This design was run with modified .lib files in place of the original ASAP7 PDK's. Gate delays, capacitances and power were changed (see the excerpt below), so these are not the results of the original ASAP7. The PDK's .lef, .gds and wire RC files are unchanged.

[config.mk]
export PLATFORM = asap7
export DESIGN_NAME = dmem_arbiter_flat
export DESIGN_NICKNAME = d
export VERILOG_FILES = /design/src/rtl/dmem_arbiter_pkg.sv /design/src/rtl/dmem_arbiter_if.sv /design/src/rtl/dmem_arbiter_arb_rr2.sv /design/src/rtl/dmem_arbiter.sv /design/src/flat_wrapper.sv
export SDC_FILE = /design/constraint.sdc
export NUM_CORES = 1
export LEC_CHECK = 0
export ABC_AREA = 1
export BC_NLDM_LIB_FILES = /design/modified/asap7sc7p5t_AO_RVT_FF_nldm_211120.lib /design/modified/asap7sc7p5t_INVBUF_RVT_FF_nldm_220122.lib /design/modified/asap7sc7p5t_OA_RVT_FF_nldm_211120.lib /design/modified/asap7sc7p5t_SIMPLE_RVT_FF_nldm_211120.lib /design/modified/asap7sc7p5t_SEQ_RVT_FF_nldm_220123.lib
export BUFFER_PORTS_ARGS = -buffer_cell BUFx2_ASAP7_75t_R
export CORE_UTILIZATION = 45
export CORNER = BC
export DETAILED_ROUTE_END_ITERATION = 8
export PLACE_DENSITY = 0.92
export SYNTH_ARGS = -nofsm -noshare
export SYNTH_HDL_FRONTEND = slang
export SYNTH_SLANG_ARGS = --single-unit
[constraint.sdc]
# times in ps, capacitances in fF
create_clock -name clk -period 510 [get_ports clk]
set_input_delay 102 -clock clk [delete_from_list [all_inputs] [get_ports clk]]
set_output_delay 102 -clock clk [all_outputs]
set_load 2 [all_outputs]
[src/rtl/dmem_arbiter_pkg.sv]
`default_nettype none
// ============================================================================
// Module   : dsp_mem_pkg
// Brief    : Shared types and constants for the data-memory arbiter.
// Revision : 1.0
// ============================================================================
package dsp_mem_pkg;

    localparam int DEF_AW     = 16;
    localparam int DEF_DW     = 16;
    localparam int NUM_REQ    = 2;
    localparam int REQ_LOADER = 0;
    localparam int REQ_DSP    = 1;

    typedef enum logic [1:0] {
        IDLE   = 2'd0,
        GRANT0 = 2'd1,
        GRANT1 = 2'd2
    } arb_state_e;

    function automatic arb_state_e grant_state(input logic idx);
        return idx ? GRANT1 : GRANT0;
    endfunction

endpackage
`default_nettype wire

[src/rtl/dmem_arbiter_if.sv]
`default_nettype none
// ============================================================================
// Module   : dmem_arbiter_if
// Brief    : Requester, memory and statistics bundle of the data-memory arbiter.
// Revision : 1.0
// ============================================================================
interface dmem_arbiter_if
    import dsp_mem_pkg::*;
#(
    parameter int AW = DEF_AW,
    parameter int DW = DEF_DW
);

    logic          req_0;
    logic          we_0;
    logic [AW-1:0] addr_0;
    logic [DW-1:0] wdata_0;
    logic          gnt_0;
    logic [DW-1:0] rdata_0;
    logic          rvalid_0;

    logic          req_1;
    logic          we_1;
    logic [AW-1:0] addr_1;
    logic [DW-1:0] wdata_1;
    logic          gnt_1;
    logic [DW-1:0] rdata_1;
    logic          rvalid_1;

    logic [AW-1:0] mem_read_addr;
    logic [AW-1:0] mem_write_addr;
    logic [DW-1:0] mem_write_data;
    logic          mem_write_en;
    logic [DW-1:0] mem_read_data;

    logic [15:0]   gnt_cnt_0;
    logic [15:0]   gnt_cnt_1;

    modport slave (
        input  req_0, we_0, addr_0, wdata_0,
        input  req_1, we_1, addr_1, wdata_1,
        output gnt_0, rdata_0, rvalid_0,
        output gnt_1, rdata_1, rvalid_1,
        output mem_read_addr, mem_write_addr, mem_write_data, mem_write_en,
        input  mem_read_data,
        output gnt_cnt_0, gnt_cnt_1
    );

    modport master (
        output req_0, we_0, addr_0, wdata_0,
        output req_1, we_1, addr_1, wdata_1,
        input  gnt_0, rdata_0, rvalid_0,
        input  gnt_1, rdata_1, rvalid_1,
        input  mem_read_addr, mem_write_addr, mem_write_data, mem_write_en,
        output mem_read_data,
        input  gnt_cnt_0, gnt_cnt_1
    );

endinterface
`default_nettype wire

[src/rtl/dmem_arbiter_arb_rr2.sv]
`default_nettype none
// ============================================================================
// Module   : arb_rr2
// Brief    : Two-way round-robin winner select holding the last-grant pointer.
// Revision : 1.0
// ============================================================================
module arb_rr2
    import dsp_mem_pkg::*;
(
    input  logic       clk,
    input  logic       rst_n,
    input  logic [1:0] req_i,
    input  logic       upd_i,
    input  logic       upd_idx_i,
    output logic       any_o,
    output logic       win_o
);

    logic last_q;

    // Pointer starts at the DSP so the loader wins the first tie.
    always_ff @(posedge clk or negedge rst_n) begin
        if (!rst_n) begin
            last_q <= 1'b1;
        end else if (upd_i) begin
            last_q <= upd_idx_i;
        end
    end

    always_comb begin
        any_o = |req_i;
        if (req_i[REQ_LOADER] && req_i[REQ_DSP]) begin
            win_o = ~last_q;
        end else begin
            win_o = req_i[REQ_DSP];
        end
    end

endmodule
`default_nettype wire

[src/rtl/dmem_arbiter.sv]
`default_nettype none
// ============================================================================
// Module   : dmem_arbiter
// Brief    : Two-requester data-memory arbiter, round-robin with burst cap.
//            Grant statistics are built only with DMEM_ARBITER_STATS_EN.
// Revision : 1.0
// ============================================================================
module dmem_arbiter
    import dsp_mem_pkg::*;
#(
    parameter int AW        = DEF_AW,
    parameter int DW        = DEF_DW,
    parameter int MAX_BURST = 8
) (
    input  logic           clk,
    input  logic           rst_n,
    dmem_arbiter_if.slave  bus
);

    localparam logic [7:0] BURST_LAST = 8'(MAX_BURST - 1);

    arb_state_e          state_q;
    logic [7:0]          beat_cnt_q;
    logic [NUM_REQ-1:0]  rvalid_q;
    logic [DW-1:0]       rdata_q [NUM_REQ];

    logic [NUM_REQ-1:0]  w_req;
    logic [NUM_REQ-1:0]  w_we;
    logic [NUM_REQ-1:0]  w_gnt;
    logic [NUM_REQ-1:0]  w_acc;
    logic [AW-1:0]       w_addr  [NUM_REQ];
    logic [DW-1:0]       w_wdata [NUM_REQ];
    logic                w_own;
    logic                w_own_req;
    logic                w_oth_req;
    logic                w_any;
    logic                w_win;

    assign w_req      = {bus.req_1, bus.req_0};
    assign w_we       = {bus.we_1,  bus.we_0};
    assign w_addr[0]  = bus.addr_0;
    assign w_addr[1]  = bus.addr_1;
    assign w_wdata[0] = bus.wdata_0;
    assign w_wdata[1] = bus.wdata_1;

    assign w_gnt[REQ_LOADER] = (state_q == GRANT0);
    assign w_gnt[REQ_DSP]    = (state_q == GRANT1);
    assign w_acc             = w_req & w_gnt;

    // Owner index is only meaningful outside IDLE.
    assign w_own     = (state_q == GRANT1);
    assign w_own_req = w_req[w_own];
    assign w_oth_req = w_req[~w_own];

    arb_rr2 u_arb (
        .clk       (clk),
        .rst_n     (rst_n),
        .req_i     (w_req),
        .upd_i     (state_q != IDLE),
        .upd_idx_i (w_own),
        .any_o     (w_any),
        .win_o     (w_win)
    );

    always_ff @(posedge clk or negedge rst_n) begin
        if (!rst_n) begin
            state_q    <= IDLE;
            beat_cnt_q <= '0;
        end else begin
            unique case (state_q)
                IDLE: begin
                    beat_cnt_q <= '0;
                    if (w_any) begin
                        state_q <= grant_state(w_win);
                    end
                end
                GRANT0, GRANT1: begin
                    if (!w_own_req) begin
                        beat_cnt_q <= '0;
                        state_q    <= w_oth_req ? grant_state(~w_own) : IDLE;
                    end else if (beat_cnt_q == BURST_LAST) begin
                        // Burst cap: hand over if the other side waits, else restart.
                        beat_cnt_q <= '0;
                        if (w_oth_req) begin
                            state_q <= grant_state(~w_own);
                        end
                    end else begin
                        beat_cnt_q <= beat_cnt_q + 8'd1;
                    end
                end
                default: begin
                    state_q    <= IDLE;
                    beat_cnt_q <= '0;
                end
            endcase
        end
    end

    always_comb begin
        bus.mem_read_addr  = '0;
        bus.mem_write_addr = '0;
        bus.mem_write_data = '0;
        bus.mem_write_en   = 1'b0;
        if (state_q != IDLE) begin
            bus.mem_read_addr  = w_addr[w_own];
            bus.mem_write_addr = w_addr[w_own];
            bus.mem_write_data = w_wdata[w_own];
            bus.mem_write_en   = w_own_req & w_we[w_own];
        end
    end

    always_ff @(posedge clk or negedge rst_n) begin
        if (!rst_n) begin
            rvalid_q <= '0;
            for (int k = 0; k < NUM_REQ; k++) begin
                rdata_q[k] <= '0;
            end
        end else begin
            rvalid_q <= w_acc & ~w_we;
            for (int k = 0; k < NUM_REQ; k++) begin
                if (w_acc[k] && !w_we[k]) begin
                    rdata_q[k] <= bus.mem_read_data;
                end
            end
        end
    end

    assign bus.gnt_0    = w_gnt[REQ_LOADER];
    assign bus.gnt_1    = w_gnt[REQ_DSP];
    assign bus.rvalid_0 = rvalid_q[REQ_LOADER];
    assign bus.rvalid_1 = rvalid_q[REQ_DSP];
    assign bus.rdata_0  = rdata_q[REQ_LOADER];
    assign bus.rdata_1  = rdata_q[REQ_DSP];

`ifdef DMEM_ARBITER_STATS_EN
    logic [15:0] gnt_cnt_q [NUM_REQ];

    always_ff @(posedge clk or negedge rst_n) begin
        if (!rst_n) begin
            for (int k = 0; k < NUM_REQ; k++) begin
                gnt_cnt_q[k] <= '0;
            end
        end else begin
            for (int k = 0; k < NUM_REQ; k++) begin
                if (w_acc[k] && (gnt_cnt_q[k] != 16'hFFFF)) begin
                    gnt_cnt_q[k] <= gnt_cnt_q[k] + 16'd1;
                end
            end
        end
    end

    assign bus.gnt_cnt_0 = gnt_cnt_q[REQ_LOADER];
    assign bus.gnt_cnt_1 = gnt_cnt_q[REQ_DSP];
`else
    assign bus.gnt_cnt_0 = '0;
    assign bus.gnt_cnt_1 = '0;
`endif

endmodule
`default_nettype wire

[src/flat_wrapper.sv]
// flat-port wrapper written by rule: the top's interface ports become plain ports
module dmem_arbiter_flat import dsp_mem_pkg::*;
#(
    parameter int AW        = DEF_AW,
    parameter int DW        = DEF_DW,
    parameter int MAX_BURST = 8
)
  (clk, rst_n, bus_req_0, bus_we_0, bus_addr_0, bus_wdata_0, bus_req_1, bus_we_1, bus_addr_1, bus_wdata_1, bus_gnt_0, bus_rdata_0, bus_rvalid_0, bus_gnt_1, bus_rdata_1, bus_rvalid_1, bus_mem_read_addr, bus_mem_write_addr, bus_mem_write_data, bus_mem_write_en, bus_mem_read_data, bus_gnt_cnt_0, bus_gnt_cnt_1);
  dmem_arbiter_if #(.AW(AW), .DW(DW)) bus_i ();
  input  logic clk;
  input  logic rst_n;
  input wire logic [$bits(bus_i.req_0)-1:0] bus_req_0;
  input wire logic [$bits(bus_i.we_0)-1:0] bus_we_0;
  input wire logic [$bits(bus_i.addr_0)-1:0] bus_addr_0;
  input wire logic [$bits(bus_i.wdata_0)-1:0] bus_wdata_0;
  input wire logic [$bits(bus_i.req_1)-1:0] bus_req_1;
  input wire logic [$bits(bus_i.we_1)-1:0] bus_we_1;
  input wire logic [$bits(bus_i.addr_1)-1:0] bus_addr_1;
  input wire logic [$bits(bus_i.wdata_1)-1:0] bus_wdata_1;
  output wire logic [$bits(bus_i.gnt_0)-1:0] bus_gnt_0;
  output wire logic [$bits(bus_i.rdata_0)-1:0] bus_rdata_0;
  output wire logic [$bits(bus_i.rvalid_0)-1:0] bus_rvalid_0;
  output wire logic [$bits(bus_i.gnt_1)-1:0] bus_gnt_1;
  output wire logic [$bits(bus_i.rdata_1)-1:0] bus_rdata_1;
  output wire logic [$bits(bus_i.rvalid_1)-1:0] bus_rvalid_1;
  output wire logic [$bits(bus_i.mem_read_addr)-1:0] bus_mem_read_addr;
  output wire logic [$bits(bus_i.mem_write_addr)-1:0] bus_mem_write_addr;
  output wire logic [$bits(bus_i.mem_write_data)-1:0] bus_mem_write_data;
  output wire logic [$bits(bus_i.mem_write_en)-1:0] bus_mem_write_en;
  input wire logic [$bits(bus_i.mem_read_data)-1:0] bus_mem_read_data;
  output wire logic [$bits(bus_i.gnt_cnt_0)-1:0] bus_gnt_cnt_0;
  output wire logic [$bits(bus_i.gnt_cnt_1)-1:0] bus_gnt_cnt_1;
  assign bus_i.req_0 = bus_req_0;
  assign bus_i.we_0 = bus_we_0;
  assign bus_i.addr_0 = bus_addr_0;
  assign bus_i.wdata_0 = bus_wdata_0;
  assign bus_i.req_1 = bus_req_1;
  assign bus_i.we_1 = bus_we_1;
  assign bus_i.addr_1 = bus_addr_1;
  assign bus_i.wdata_1 = bus_wdata_1;
  assign bus_gnt_0 = bus_i.gnt_0;
  assign bus_rdata_0 = bus_i.rdata_0;
  assign bus_rvalid_0 = bus_i.rvalid_0;
  assign bus_gnt_1 = bus_i.gnt_1;
  assign bus_rdata_1 = bus_i.rdata_1;
  assign bus_rvalid_1 = bus_i.rvalid_1;
  assign bus_mem_read_addr = bus_i.mem_read_addr;
  assign bus_mem_write_addr = bus_i.mem_write_addr;
  assign bus_mem_write_data = bus_i.mem_write_data;
  assign bus_mem_write_en = bus_i.mem_write_en;
  assign bus_i.mem_read_data = bus_mem_read_data;
  assign bus_gnt_cnt_0 = bus_i.gnt_cnt_0;
  assign bus_gnt_cnt_1 = bus_i.gnt_cnt_1;
  dmem_arbiter #(.AW(AW), .DW(DW), .MAX_BURST(MAX_BURST)) u_core (.clk(clk), .rst_n(rst_n), .bus(bus_i));
endmodule
[asap7_excerpts/config.mk]
# From asap7/config.mk (excerpt)
# The design's config.mk overrides what is set with ?=.
export DONT_USE_CELLS          = *x1p*_ASAP7* *xp*_ASAP7*
export DONT_USE_CELLS          += SDF* ICG*
export PLACE_DENSITY ?= 0.60
export MIN_ROUTING_LAYER       ?= M2
export MIN_CLK_ROUTING_LAYER   ?= M4
export MAX_ROUTING_LAYER       ?= M7
[asap7_excerpts/tech.lef]
# From asap7/lef/asap7_tech_1x_201209.lef (excerpt)
LAYER M1
  TYPE ROUTING ;
  DIRECTION VERTICAL ;
  PITCH 0.036 ;
  WIDTH 0.018 ;
END M1
LAYER M2
  TYPE ROUTING ;
  DIRECTION HORIZONTAL ;
  WIDTH 0.018 ;
  PITCH 0.045 0.036 ;
END M2
LAYER M3
  TYPE ROUTING ;
  DIRECTION VERTICAL ;
  PITCH 0.036 ;
  WIDTH 0.018 ;
END M3
LAYER M4
  TYPE ROUTING ;
  DIRECTION HORIZONTAL ;
  PITCH 0.048 ;
  WIDTH 0.024 ;
END M4
LAYER M5
  TYPE ROUTING ;
  DIRECTION VERTICAL ;
  PITCH 0.048 ;
  WIDTH 0.024 ;
END M5
LAYER M6
  TYPE ROUTING ;
  DIRECTION HORIZONTAL ;
  PITCH 0.064 ;
  WIDTH 0.032 ;
END M6
LAYER M7
  TYPE ROUTING ;
  DIRECTION VERTICAL ;
  PITCH 0.064 ;
  WIDTH 0.032 ;
  TYPE ROUTING ;
  DIRECTION VERTICAL ;
END M7
# From asap7/lef/asap7sc7p5t_28_R_1x_220121a.lef (excerpt)
SITE asap7sc7p5t
  CLASS CORE ;
  SIZE 0.054 BY 0.270 ;
END asap7sc7p5t
[asap7_excerpts/setRC.tcl]
# From asap7/setRC.tcl (excerpt)
# Resistance in kohm and capacitance in fF, per um of wire. Final timing uses extracted values instead.
set_layer_rc -layer M2 -resistance 4.62311E-02 -capacitance 1.84542E-01
set_layer_rc -layer M3 -resistance 3.63251E-02 -capacitance 1.53955E-01
set_layer_rc -layer M4 -resistance 2.03083E-02 -capacitance 1.89434E-01
set_layer_rc -layer M5 -resistance 1.93005E-02 -capacitance 1.71593E-01
set_layer_rc -layer M6 -resistance 1.18619E-02 -capacitance 1.76146E-01
set_layer_rc -layer M7 -resistance 1.25311E-02 -capacitance 1.47030E-01
set_wire_rc -signal -resistance 3.23151E-02 -capacitance 1.73323E-01
set_wire_rc -clock -resistance 5.13971E-02 -capacitance 1.44549E-01
[asap7_excerpts/modified/cells.lib]
/* modified .lib: these are not the original PDK's values */
/* An excerpt, not the whole library; the values are the modified ones that the flow read. Cells:
   for some kinds of gate, the type with the most total area after synthesis. Some cells of the
   worst setup path after layout are included. Delay tables are given for some arcs of that path,
   cut to the rows and columns near its slews and loads. Further tables are examples, with their
   first few index points only. All files have the units and conditions of the first. Everything
   else is left out. */
/* /design/modified/asap7sc7p5t_AO_RVT_FF_nldm_211120.lib (modified) */
library (asap7sc7p5t_AO_RVT_FF_nldm_211120) {
  delay_model : table_lookup;
  capacitive_load_unit (1,ff);
  leakage_power_unit : "1pW";
  time_unit : "1ps";
  voltage_unit : "1V";
  input_threshold_pct_fall : 50;
  input_threshold_pct_rise : 50;
  nom_voltage : 0.77;
  output_threshold_pct_fall : 50;
  output_threshold_pct_rise : 50;
  slew_lower_threshold_pct_fall : 10;
  slew_lower_threshold_pct_rise : 10;
  slew_upper_threshold_pct_fall : 90;
  slew_upper_threshold_pct_rise : 90;
  lu_table_template (delay_template_7x7_x1) {
    variable_1 : input_net_transition;
    variable_2 : total_output_net_capacitance;
  }
  power_lut_template (power_template_7x7_x1) {
    variable_1 : input_transition_time;
    variable_2 : total_output_net_capacitance;
  }
  cell (AO21x1_ASAP7_75t_R) {
    area : 0.08748;
    pin (Y) {
      direction : output;
      function : "(A1 * A2) + (B)";
      timing () {
        related_pin : "A2";
        timing_sense : positive_unate;
        timing_type : combinational;
        cell_fall (delay_template_7x7_x1) {
          index_1 ("80, 160");
          index_2 ("1.44, 2.88, 5.76");
          values ( \
            "30.5992, 34.8001, 42.3095", \
            "38.9799, 43.3935, 50.9828" \
          );
        }
      }
    }
    pin (A1) {
      direction : input;
      capacitance : 0.78121;
    }
    pin (A2) {
      direction : input;
      capacitance : 0.799058;
    }
    pin (B) {
      direction : input;
      capacitance : 0.799423;
    }
  }
  cell (AO22x1_ASAP7_75t_R) {
    area : 0.13122;
    leakage_power () {
      value : 103.504;
    }
    pin (Y) {
      direction : output;
      function : "(A1 * A2) + (B1 * B2)";
      internal_power () {
        related_pin : "B2";
        when : "(!A1 * !A2 * B1)";
        rise_power (power_template_7x7_x1) {
          index_1 ("5, 10, 20");
          index_2 ("0.72, 1.44");
          values ( \
            "0.0785496, 0.0817614", \
            "0.0758844, 0.078909", \
            "0.0735234, 0.075546" \
          );
        }
      }
    }
    pin (A1) {
      direction : input;
      capacitance : 0.523052;
    }
    pin (A2) {
      direction : input;
      capacitance : 0.568377;
    }
    pin (B1) {
      direction : input;
      capacitance : 0.553752;
    }
    pin (B2) {
      direction : input;
      capacitance : 0.587323;
    }
  }
}
/* /design/modified/asap7sc7p5t_INVBUF_RVT_FF_nldm_220122.lib (modified) */
library (asap7sc7p5t_INVBUF_RVT_FF_nldm_211120) {
  lu_table_template (delay_template_7x7_x1) {
    variable_1 : input_net_transition;
    variable_2 : total_output_net_capacitance;
  }
  power_lut_template (power_template_7x7_x1) {
    variable_1 : input_transition_time;
    variable_2 : total_output_net_capacitance;
  }
  cell (BUFx2_ASAP7_75t_R) {
    area : 0.0729;
    leakage_power () {
      value : 78.2807;
    }
    pin (Y) {
      direction : output;
      function : "A";
      timing () {
        related_pin : "A";
        timing_sense : positive_unate;
        timing_type : combinational;
        cell_fall (delay_template_7x7_x1) {
          index_1 ("5, 10, 20");
          index_2 ("1.44, 2.88");
          values ( \
            "20.6285, 24.0325", \
            "23.1508, 26.5575", \
            "27.9642, 31.3843" \
          );
        }
      }
      internal_power () {
        related_pin : "A";
        rise_power (power_template_7x7_x1) {
          index_1 ("5, 10, 20");
          index_2 ("1.44, 2.88");
          values ( \
            "0.164474, 0.17198", \
            "0.159551, 0.166087", \
            "0.155371, 0.159937" \
          );
        }
      }
    }
    pin (A) {
      direction : input;
      capacitance : 0.761695;
    }
  }
  cell (INVx1_ASAP7_75t_R) {
    area : 0.04374;
    leakage_power () {
      value : 49.5766;
    }
    pin (Y) {
      direction : output;
      function : "!A";
    }
    pin (A) {
      direction : input;
      capacitance : 0.74525;
    }
  }
  cell (INVx4_ASAP7_75t_R) {
    area : 0.08748;
    pin (Y) {
      direction : output;
      function : "!A";
      timing () {
        related_pin : "A";
        timing_sense : negative_unate;
        timing_type : combinational;
        cell_rise (delay_template_7x7_x1) {
          index_1 ("80, 160");
          index_2 ("2.88, 5.76");
          values ( \
            "23.7786, 32.416", \
            "32.7643, 44.045" \
          );
        }
      }
    }
    pin (A) {
      direction : input;
      capacitance : 2.8267;
    }
  }
}
/* /design/modified/asap7sc7p5t_OA_RVT_FF_nldm_211120.lib (modified) */
library (asap7sc7p5t_OA_RVT_FF_nldm_211120) {
  lu_table_template (delay_template_7x7_x1) {
    variable_1 : input_net_transition;
    variable_2 : total_output_net_capacitance;
  }
  cell (OAI21x1_ASAP7_75t_R) {
    area : 0.11664;
    leakage_power () {
      value : 96.1533;
    }
    pin (Y) {
      direction : output;
      function : "(!A1 * !A2) + (!B)";
      timing () {
        related_pin : "A1";
        timing_sense : negative_unate;
        timing_type : combinational;
        cell_rise (delay_template_7x7_x1) {
          index_1 ("5, 10");
          index_2 ("0.72, 1.44, 2.88");
          values ( \
            "8.53899, 10.6848, 14.8366", \
            "10.2251, 12.3372, 16.5017" \
          );
        }
      }
    }
    pin (A1) {
      direction : input;
      capacitance : 1.4127;
    }
    pin (A2) {
      direction : input;
      capacitance : 1.22997;
    }
    pin (B) {
      direction : input;
      capacitance : 1.57193;
    }
  }
}
/* /design/modified/asap7sc7p5t_SIMPLE_RVT_FF_nldm_211120.lib (modified) */
library (asap7sc7p5t_SIMPLE_RVT_FF_nldm_250407) {
  lu_table_template (delay_template_7x7) {
    variable_1 : input_net_transition;
    variable_2 : total_output_net_capacitance;
  }
  cell (AND2x2_ASAP7_75t_R) {
    area : 0.08748;
    pin (Y) {
      direction : output;
      function : "(A * B)";
      timing () {
        related_pin : "B";
        timing_sense : positive_unate;
        timing_type : combinational;
        cell_fall (delay_template_7x7) {
          index_1 ("20, 40");
          index_2 ("1.44, 2.88, 5.76");
          values ( \
            "30.4068, 34.0163, 40.2382", \
            "38.199, 42.0367, 48.4158" \
          );
        }
      }
    }
    pin (A) {
      direction : input;
      capacitance : 0.610769;
    }
    pin (B) {
      direction : input;
      capacitance : 0.623172;
    }
  }
  cell (AND3x1_ASAP7_75t_R) {
    area : 0.08748;
    cell_leakage_power : 74.1546;
    leakage_power () {
      value : 74.1546;
    }
    pin (Y) {
      direction : output;
      function : "(A * B * C)";
    }
    pin (A) {
      direction : input;
      capacitance : 0.705588;
    }
    pin (B) {
      direction : input;
      capacitance : 0.661443;
    }
    pin (C) {
      direction : input;
      capacitance : 0.69705;
    }
  }
  cell (NAND2x1_ASAP7_75t_R) {
    area : 0.08748;
    cell_leakage_power : 76.6739;
    leakage_power () {
      value : 76.6739;
    }
    pin (Y) {
      direction : output;
      function : "(!A) + (!B)";
      timing () {
        related_pin : "A";
        timing_sense : negative_unate;
        timing_type : combinational;
        cell_rise (delay_template_7x7) {
          index_1 ("5, 10, 20");
          index_2 ("0.72, 1.44, 2.88");
          values ( \
            "14.6568, 18.4411, 25.7972", \
            "17.7546, 21.5615, 28.9677", \
            "23.2362, 27.7658, 35.464" \
          );
        }
      }
    }
    pin (A) {
      direction : input;
      capacitance : 1.04661;
    }
    pin (B) {
      direction : input;
      capacitance : 1.04813;
    }
  }
  cell (NOR2x1_ASAP7_75t_R) {
    area : 0.08748;
    cell_leakage_power : 46.7904;
    leakage_power () {
      value : 46.7904;
    }
    pin (Y) {
      direction : output;
      function : "(!A * !B)";
    }
    pin (A) {
      direction : input;
      capacitance : 1.42717;
    }
    pin (B) {
      direction : input;
      capacitance : 1.44649;
    }
  }
  cell (NOR2x2_ASAP7_75t_R) {
    area : 0.1458;
    pin (Y) {
      direction : output;
      function : "(!A * !B)";
      timing () {
        related_pin : "B";
        timing_sense : negative_unate;
        timing_type : combinational;
        cell_fall (delay_template_7x7) {
          index_1 ("20, 40");
          index_2 ("23.04, 46.08, 92.16");
          values ( \
            "49.5973, 86.3925, 159.854", \
            "58.3841, 95.2575, 168.695" \
          );
        }
      }
    }
    pin (A) {
      direction : input;
      capacitance : 2.76189;
    }
    pin (B) {
      direction : input;
      capacitance : 2.91682;
    }
  }
  cell (OR2x2_ASAP7_75t_R) {
    area : 0.08748;
    cell_leakage_power : 126.023;
    leakage_power () {
      value : 126.023;
    }
    pin (Y) {
      direction : output;
      function : "(A) + (B)";
      timing () {
        related_pin : "A";
        timing_sense : positive_unate;
        timing_type : combinational;
        cell_rise (delay_template_7x7) {
          index_1 ("5, 10");
          index_2 ("1.44, 2.88");
          values ( \
            "24.4251, 28.4527", \
            "27.0939, 31.1111" \
          );
        }
      }
    }
    pin (A) {
      direction : input;
      capacitance : 0.608566;
    }
    pin (B) {
      direction : input;
      capacitance : 0.606365;
    }
  }
  cell (TIEHIx1_ASAP7_75t_R) {
    area : 0.04374;
    cell_leakage_power : 1.50483;
    leakage_power () {
      value : 1.50483;
    }
    pin (H) {
      direction : output;
      function : "1";
    }
  }
  cell (XOR2x2_ASAP7_75t_R) {
    area : 0.16038;
    cell_leakage_power : 164.029;
    leakage_power () {
      value : 164.029;
    }
    pin (Y) {
      direction : output;
      function : "(A * !B) + (!A * B)";
      timing () {
        related_pin : "A";
        timing_sense : non_unate;
        timing_type : combinational;
        cell_rise (delay_template_7x7) {
          index_1 ("5, 10");
          index_2 ("1.44, 2.88, 5.76");
          values ( \
            "25.3486, 28.1855, 33.0148", \
            "26.9587, 29.8002, 34.6286" \
          );
        }
      }
    }
    pin (A) {
      direction : input;
      capacitance : 1.20495;
    }
    pin (B) {
      direction : input;
      capacitance : 1.30891;
    }
  }
}
/* /design/modified/asap7sc7p5t_SEQ_RVT_FF_nldm_220123.lib (modified) */
library (asap7sc7p5t_SEQ_RVT_FF_nldm_220123) {
  lu_table_template (delay_template_7x7) {
    variable_1 : input_net_transition;
    variable_2 : total_output_net_capacitance;
  }
  power_lut_template (passive_power_template_7x1) {
    variable_1 : input_transition_time;
  }
  cell (DFFASRHQNx1_ASAP7_75t_R) {
    area : 0.37908;
    leakage_power () {
      value : 324.141;
    }
    pin (QN) {
      direction : output;
      function : "IQN";
      timing () {
        related_pin : "CLK";
        timing_sense : non_unate;
        timing_type : rising_edge;
        cell_fall (delay_template_7x7) {
          index_1 ("40, 80, 160");
          index_2 ("5.76, 11.52");
          values ( \
            "107.044, 132.689", \
            "116.132, 141.803", \
            "128.001, 153.635" \
          );
        }
      }
    }
    pin (CLK) {
      direction : input;
      capacitance : 0.493089;
      internal_power () {
        when : "(!D * !RESETN * !SETN * !QN)";
        rise_power (passive_power_template_7x1) {
          index_1 ("5, 10");
          values ( \
            "0.30105, 0.296694" \
          );
        }
      }
    }
    pin (D) {
      direction : input;
      capacitance : 0.61096;
    }
    pin (RESETN) {
      direction : input;
      capacitance : 0.786851;
    }
    pin (SETN) {
      direction : input;
      capacitance : 1.14117;
    }
    ff (IQN,IQNN) {
      clear : "!SETN";
      clocked_on : "CLK";
      next_state : "!D";
      preset : "!RESETN";
    }
  }
}
(results with the modified .lib)
The excerpt's cells in the synthesized netlist
- cells by type (cell ; number ; total area (um^2)):
    DFFASRHQNx1 ; 45 ; 17.059
    AO22x1 ; 33 ; 4.330
    BUFx2 ; 55 ; 4.010
    NOR2x1 ; 44 ; 3.849
    INVx1 ; 51 ; 2.231
    AO21x1 ; 25 ; 2.187
    OAI21x1 ; 7 ; 0.816
    NAND2x1 ; 5 ; 0.437
    AND3x1 ; 4 ; 0.350
    NOR2x2 ; 2 ; 0.292
    AND2x2 ; 3 ; 0.262
    INVx4 ; 2 ; 0.175
    XOR2x2 ; 1 ; 0.160
    OR2x2 ; 1 ; 0.087
    TIEHIx1 ; 1 ; 0.044
    other types (13) ; 39 ; 5.249
    total ; 318 ; 41.538

Cell delays on the worst setup path of the routed design
With extracted wires. A load is pins plus wire; the timer also models wire resistance, so a delay can differ from the table's value at that load.
- kind: register -> output
- clock arrival at the launching flip-flop: 65.3 ps
- arcs (cell ; arc ; edge in and out ; input wire delay (ps) ; input slew (ps) ; fanout ; output load (fF) ; arc delay (ps)):
    DFFASRHQNx1 ; CLK -> QN ; rise -> fall ; 0.0 ; 41.1 ; 5 ; 8.95 ; 121.0
    INVx4 ; A -> Y ; fall -> rise ; 1.1 ; 96.4 ; 2 ; 3.88 ; 28.7
    NOR2x2 ; B -> Y ; rise -> fall ; 0.2 ; 36.4 ; 41 ; 31.30 ; 67.1
    AO21x1 ; A2 -> Y ; fall -> fall ; 4.9 ; 134.6 ; 4 ; 3.64 ; 42.5
    AND2x2 ; B -> Y ; fall -> fall ; 0.2 ; 25.1 ; 1 ; 0.87 ; 30.9
    BUFx2 ; A -> Y ; fall -> fall ; 0.1 ; 10.0 ; 1 ; 2.42 ; 25.3
- arrival: 387.7 ps
- data required time: 408.0 ps
- slack: 20.3 ps

(results with the modified .lib)
==> results.py <==
metrics = {
    "worst_hold_path": {
        "whs_endpoint": "u_core.bus.rdata_1[11]",
        "min_from": "bus_mem_read_data[11]",
        "hold_depth": 2,
        "worstHoldPathType": "in2reg",
    },
    "critical_path": {
        "worstPathRequired_ps": 408,
        "r2r_end": "u_core.bus.rdata_1[9]",
        "cp-start-kind": "register",
        "reg2reg_from": "u_core.state_q[0]",
        "crit_fanout": 41,
        "cpMaxStageDelayCell": "DFFASRHQNx1",
        "crit_type": "reg2out",
        "endpoint_kind": "output pin",
        "worst_ep_arrival_time_ps": 388,
        "r2r_cells": 5,
        "worst-r2r-setup-slack_ps": 99,
        "cp_slowest_stage_delay_ps": 121,
        "cp_cell_sequence": "INVx4, NOR2x2, AO21x1, AND2x2, BUFx2",
    },
    "finish": {
        "fillers": 453,
        "area_growth_pct": 31.4,
        "diodes": 0,
        "final_cell_mix": "BUFx2 (175), INVx1 (51), DFFASRHQNx1 (45), TIEHIx1 (45), NOR2x1 (44)",
        "fin_cells": 580,
        "register_area_um2": 17.1,
        "multi_input_area_um2": 16.5,
        "drive_gt1_share_pct": 40.6,
        "nets": 596,
        "final_common_cell": "BUFx2",
    },
    "drt": {
        "wire_per_inst_um": 1.78,
        "firstDrtPassIters": 4,
        "vias": 3443,
        "drc": 0,
        "wl_um": 1040,
        "via_per_inst": 5.94,
        "initialDrtViolationCount": 114,
        "postRouteAntennaNets": 0,
    },
    "grt": {
        "grt_max_degree": 46,
        "grt_pass1_wl_um": 1620,
        "track_usage_pct": 9.15,
        "grt_pass1_vias": 3427,
        "gr-total-overflow": 0,
    },
    "logic_synthesis": {
        "synthArstFlopShare_pct": 100,
        "synth_seq_cells": 45,
        "synthDistinctLibCells": 28,
        "synthCells": 318,
        "synthFlopType": "DFFASRHQNx1",
        "synth_area_um2": 41.5,
        "ys_seq_area_share_pct": 41.1,
        "synth_area_leader_cell": "DFFASRHQNx1",
        "avgSynthCellArea_um2": 0.131,
        "synth_top_area_share_pct": 41.1,
        "ys.warnings.count": 1,
        "synthTopCellsByArea": "DFFASRHQNx1 (41%), AO22x1 (10%), BUFx2 (9.7%)",
    },
    "cts": {
        "path_clk_slew_ps": 46,
        "htree_num_levels": 2,
        "hold_buffers": 0,
        "cts_buffers": 5,
        "cts.repair.resized": 0,
        "clk_latency_ps": 67,
        "cts.path.max_buffers": 2,
        "cts-root-buf": "BUFx2",
        "cts_setup_buffers": 0,
        "cts_sinks": 45,
        "cts_tree": "done",
    },
    "floorplan": {
        "row_count": 35,
        "core_um2": 90.3,
        "die-height_um": 11.6,
        "die_x_um": 11.6,
        "die_area_um2": 135,
        "initial_core_util_pct": 46.0,
        "num_io_pins": 203,
    },
    "timing": {
        "timing_hold_violations_final": 0,
        "fin_crit_ps": 490,
        "tightestPinTransition_ps": 221,
        "max_freq_ghz": 2.04,
        "holdWs_ps": 40.1,
        "setup_viol": 0,
        "rsz0062_at_grt": "no",
        "relSlewSlack_pct": 30.9,
        "setup-tns-final_ps": 0,
        "period_share_pct": 96.0,
        "worst_slack_ps": 20.3,
        "finClkSkew_ps": 6.23,
        "slew_viol_final": 0,
    },
    "place": {
        "port_buffers": 170,
        "place_inst": 573,
        "gp_congestion": 0.673,
        "place_ws_ps": 105,
        "detailed_place_hpwl_um": 875,
    },
    "power": {
        "ir_drop_v": 0.00370,
        "power_leakage_nw": 28.3,
        "powerDensity_nw_per_um2": 13100,
    },
    "outcome": {
        "status": "finished clean",
    },
    "run": {
        "maxCapViolCount": 0,
    },
}
[worst max-delay path by stage]
stage / start / end / slack, ps
after CTS: u_core.state_q[0] / bus_mem_write_en / 20
final: u_core.state_q[0] / bus_mem_write_en / 20
after global routing: u_core.state_q[0] / bus_mem_write_en / 6
after floorplan: u_core.state_q[0] / bus_mem_write_addr[10] / 91
after global placement: u_core.state_q[0] / bus_mem_write_en / 111
after detailed placement: u_core.state_q[0] / bus_mem_write_en / 105
[synth_stat cells, types with 2 or more instances]
master,instances
NOR2x1,44
BUFx6f,3
AND2x2,3
OA21x2,2
AOI21x1,6
BUFx12f,3
NOR2x2,2
NOR3x1,4
AO22x1,33
AO21x2,12
OAI21x1,7
NAND2x1,5
BUFx2,55
INVx1,51
AOI22x1,3
AO21x1,25
AND3x1,4
DFFASRHQNx1,45
INVx4,2
[power by group]
| group | total, W | internal [W] | switching (W) | leakage [nW] |
|---|---|---|---|---|
| clock network | 0.0000538 | 0.0000112 | 0.0000426 | 0.320 |
| logic | 0.000419 | 0.000163 | 0.000255 | 19.4 |
| registers | 0.000240 | 0.000182 | 0.0000586 | 8.61 |
[metal layers]
metal	part of all wire, %	routed length (um)	up-vias	global-route usage (%)
M5	11	119	0	4.78
M6	0	0	0	0
M4	14	148	143	4.55
M1	-	-	1277	-
M3	42	434	328	16.5
M7	0	0	-	0
M2	32	333	1695	19.7
[critical path, delay by kind of cell (launching register included)]
family,cells,cell delay [ps]
compound gates,1,43
buf+inv,2,54
flops,1,121
simple gates,2,98
[final cells by class]
type                    count  share of cell area (%)
inverters                  53                    4.41
well taps                  70                    3.74
clock inverters             2                   0.240
clock buffers               5                   0.668
tie cells                  77                    6.17
multi-input cells         155                    30.2
repair buffers            173                    23.3
flip-flops and latches     45                    31.3
[registers in the layout (all words and copies together), names as in the netlist]
register             count
u_core.bus.rdata_0      16
u_core.bus.rdata_1      16
u_core.beat_cnt_q        8
u_core.rvalid_q          2
u_core.state_q           2
u_core.u_arb.last_q      1
[logic make-up after synthesis]
group / count (synthesis) / share of synthesized area (%)
AOI/OAI and AO/OA: 89 / 24.4
xor gates and xnor gates: 1 / 0.386
buffers and inverters: 116 / 19.1
DFF: 45 / 41.1
other: 2 / 0.211
and+or+nand+nor: 65 / 14.8
[stage by stage]
stage	utilization, %	instance area (um2)	power (W)
after floorplan	-	44.8	0.000542
after global placement	59.9	54.1	0.000655
after detailed placement	59.9	54.1	0.000664
after CTS	60.4	54.6	0.000716
after global routing	60.4	54.6	0.000743
final	60.4	54.6	0.000713
Power figures use the tool's default switching activity.
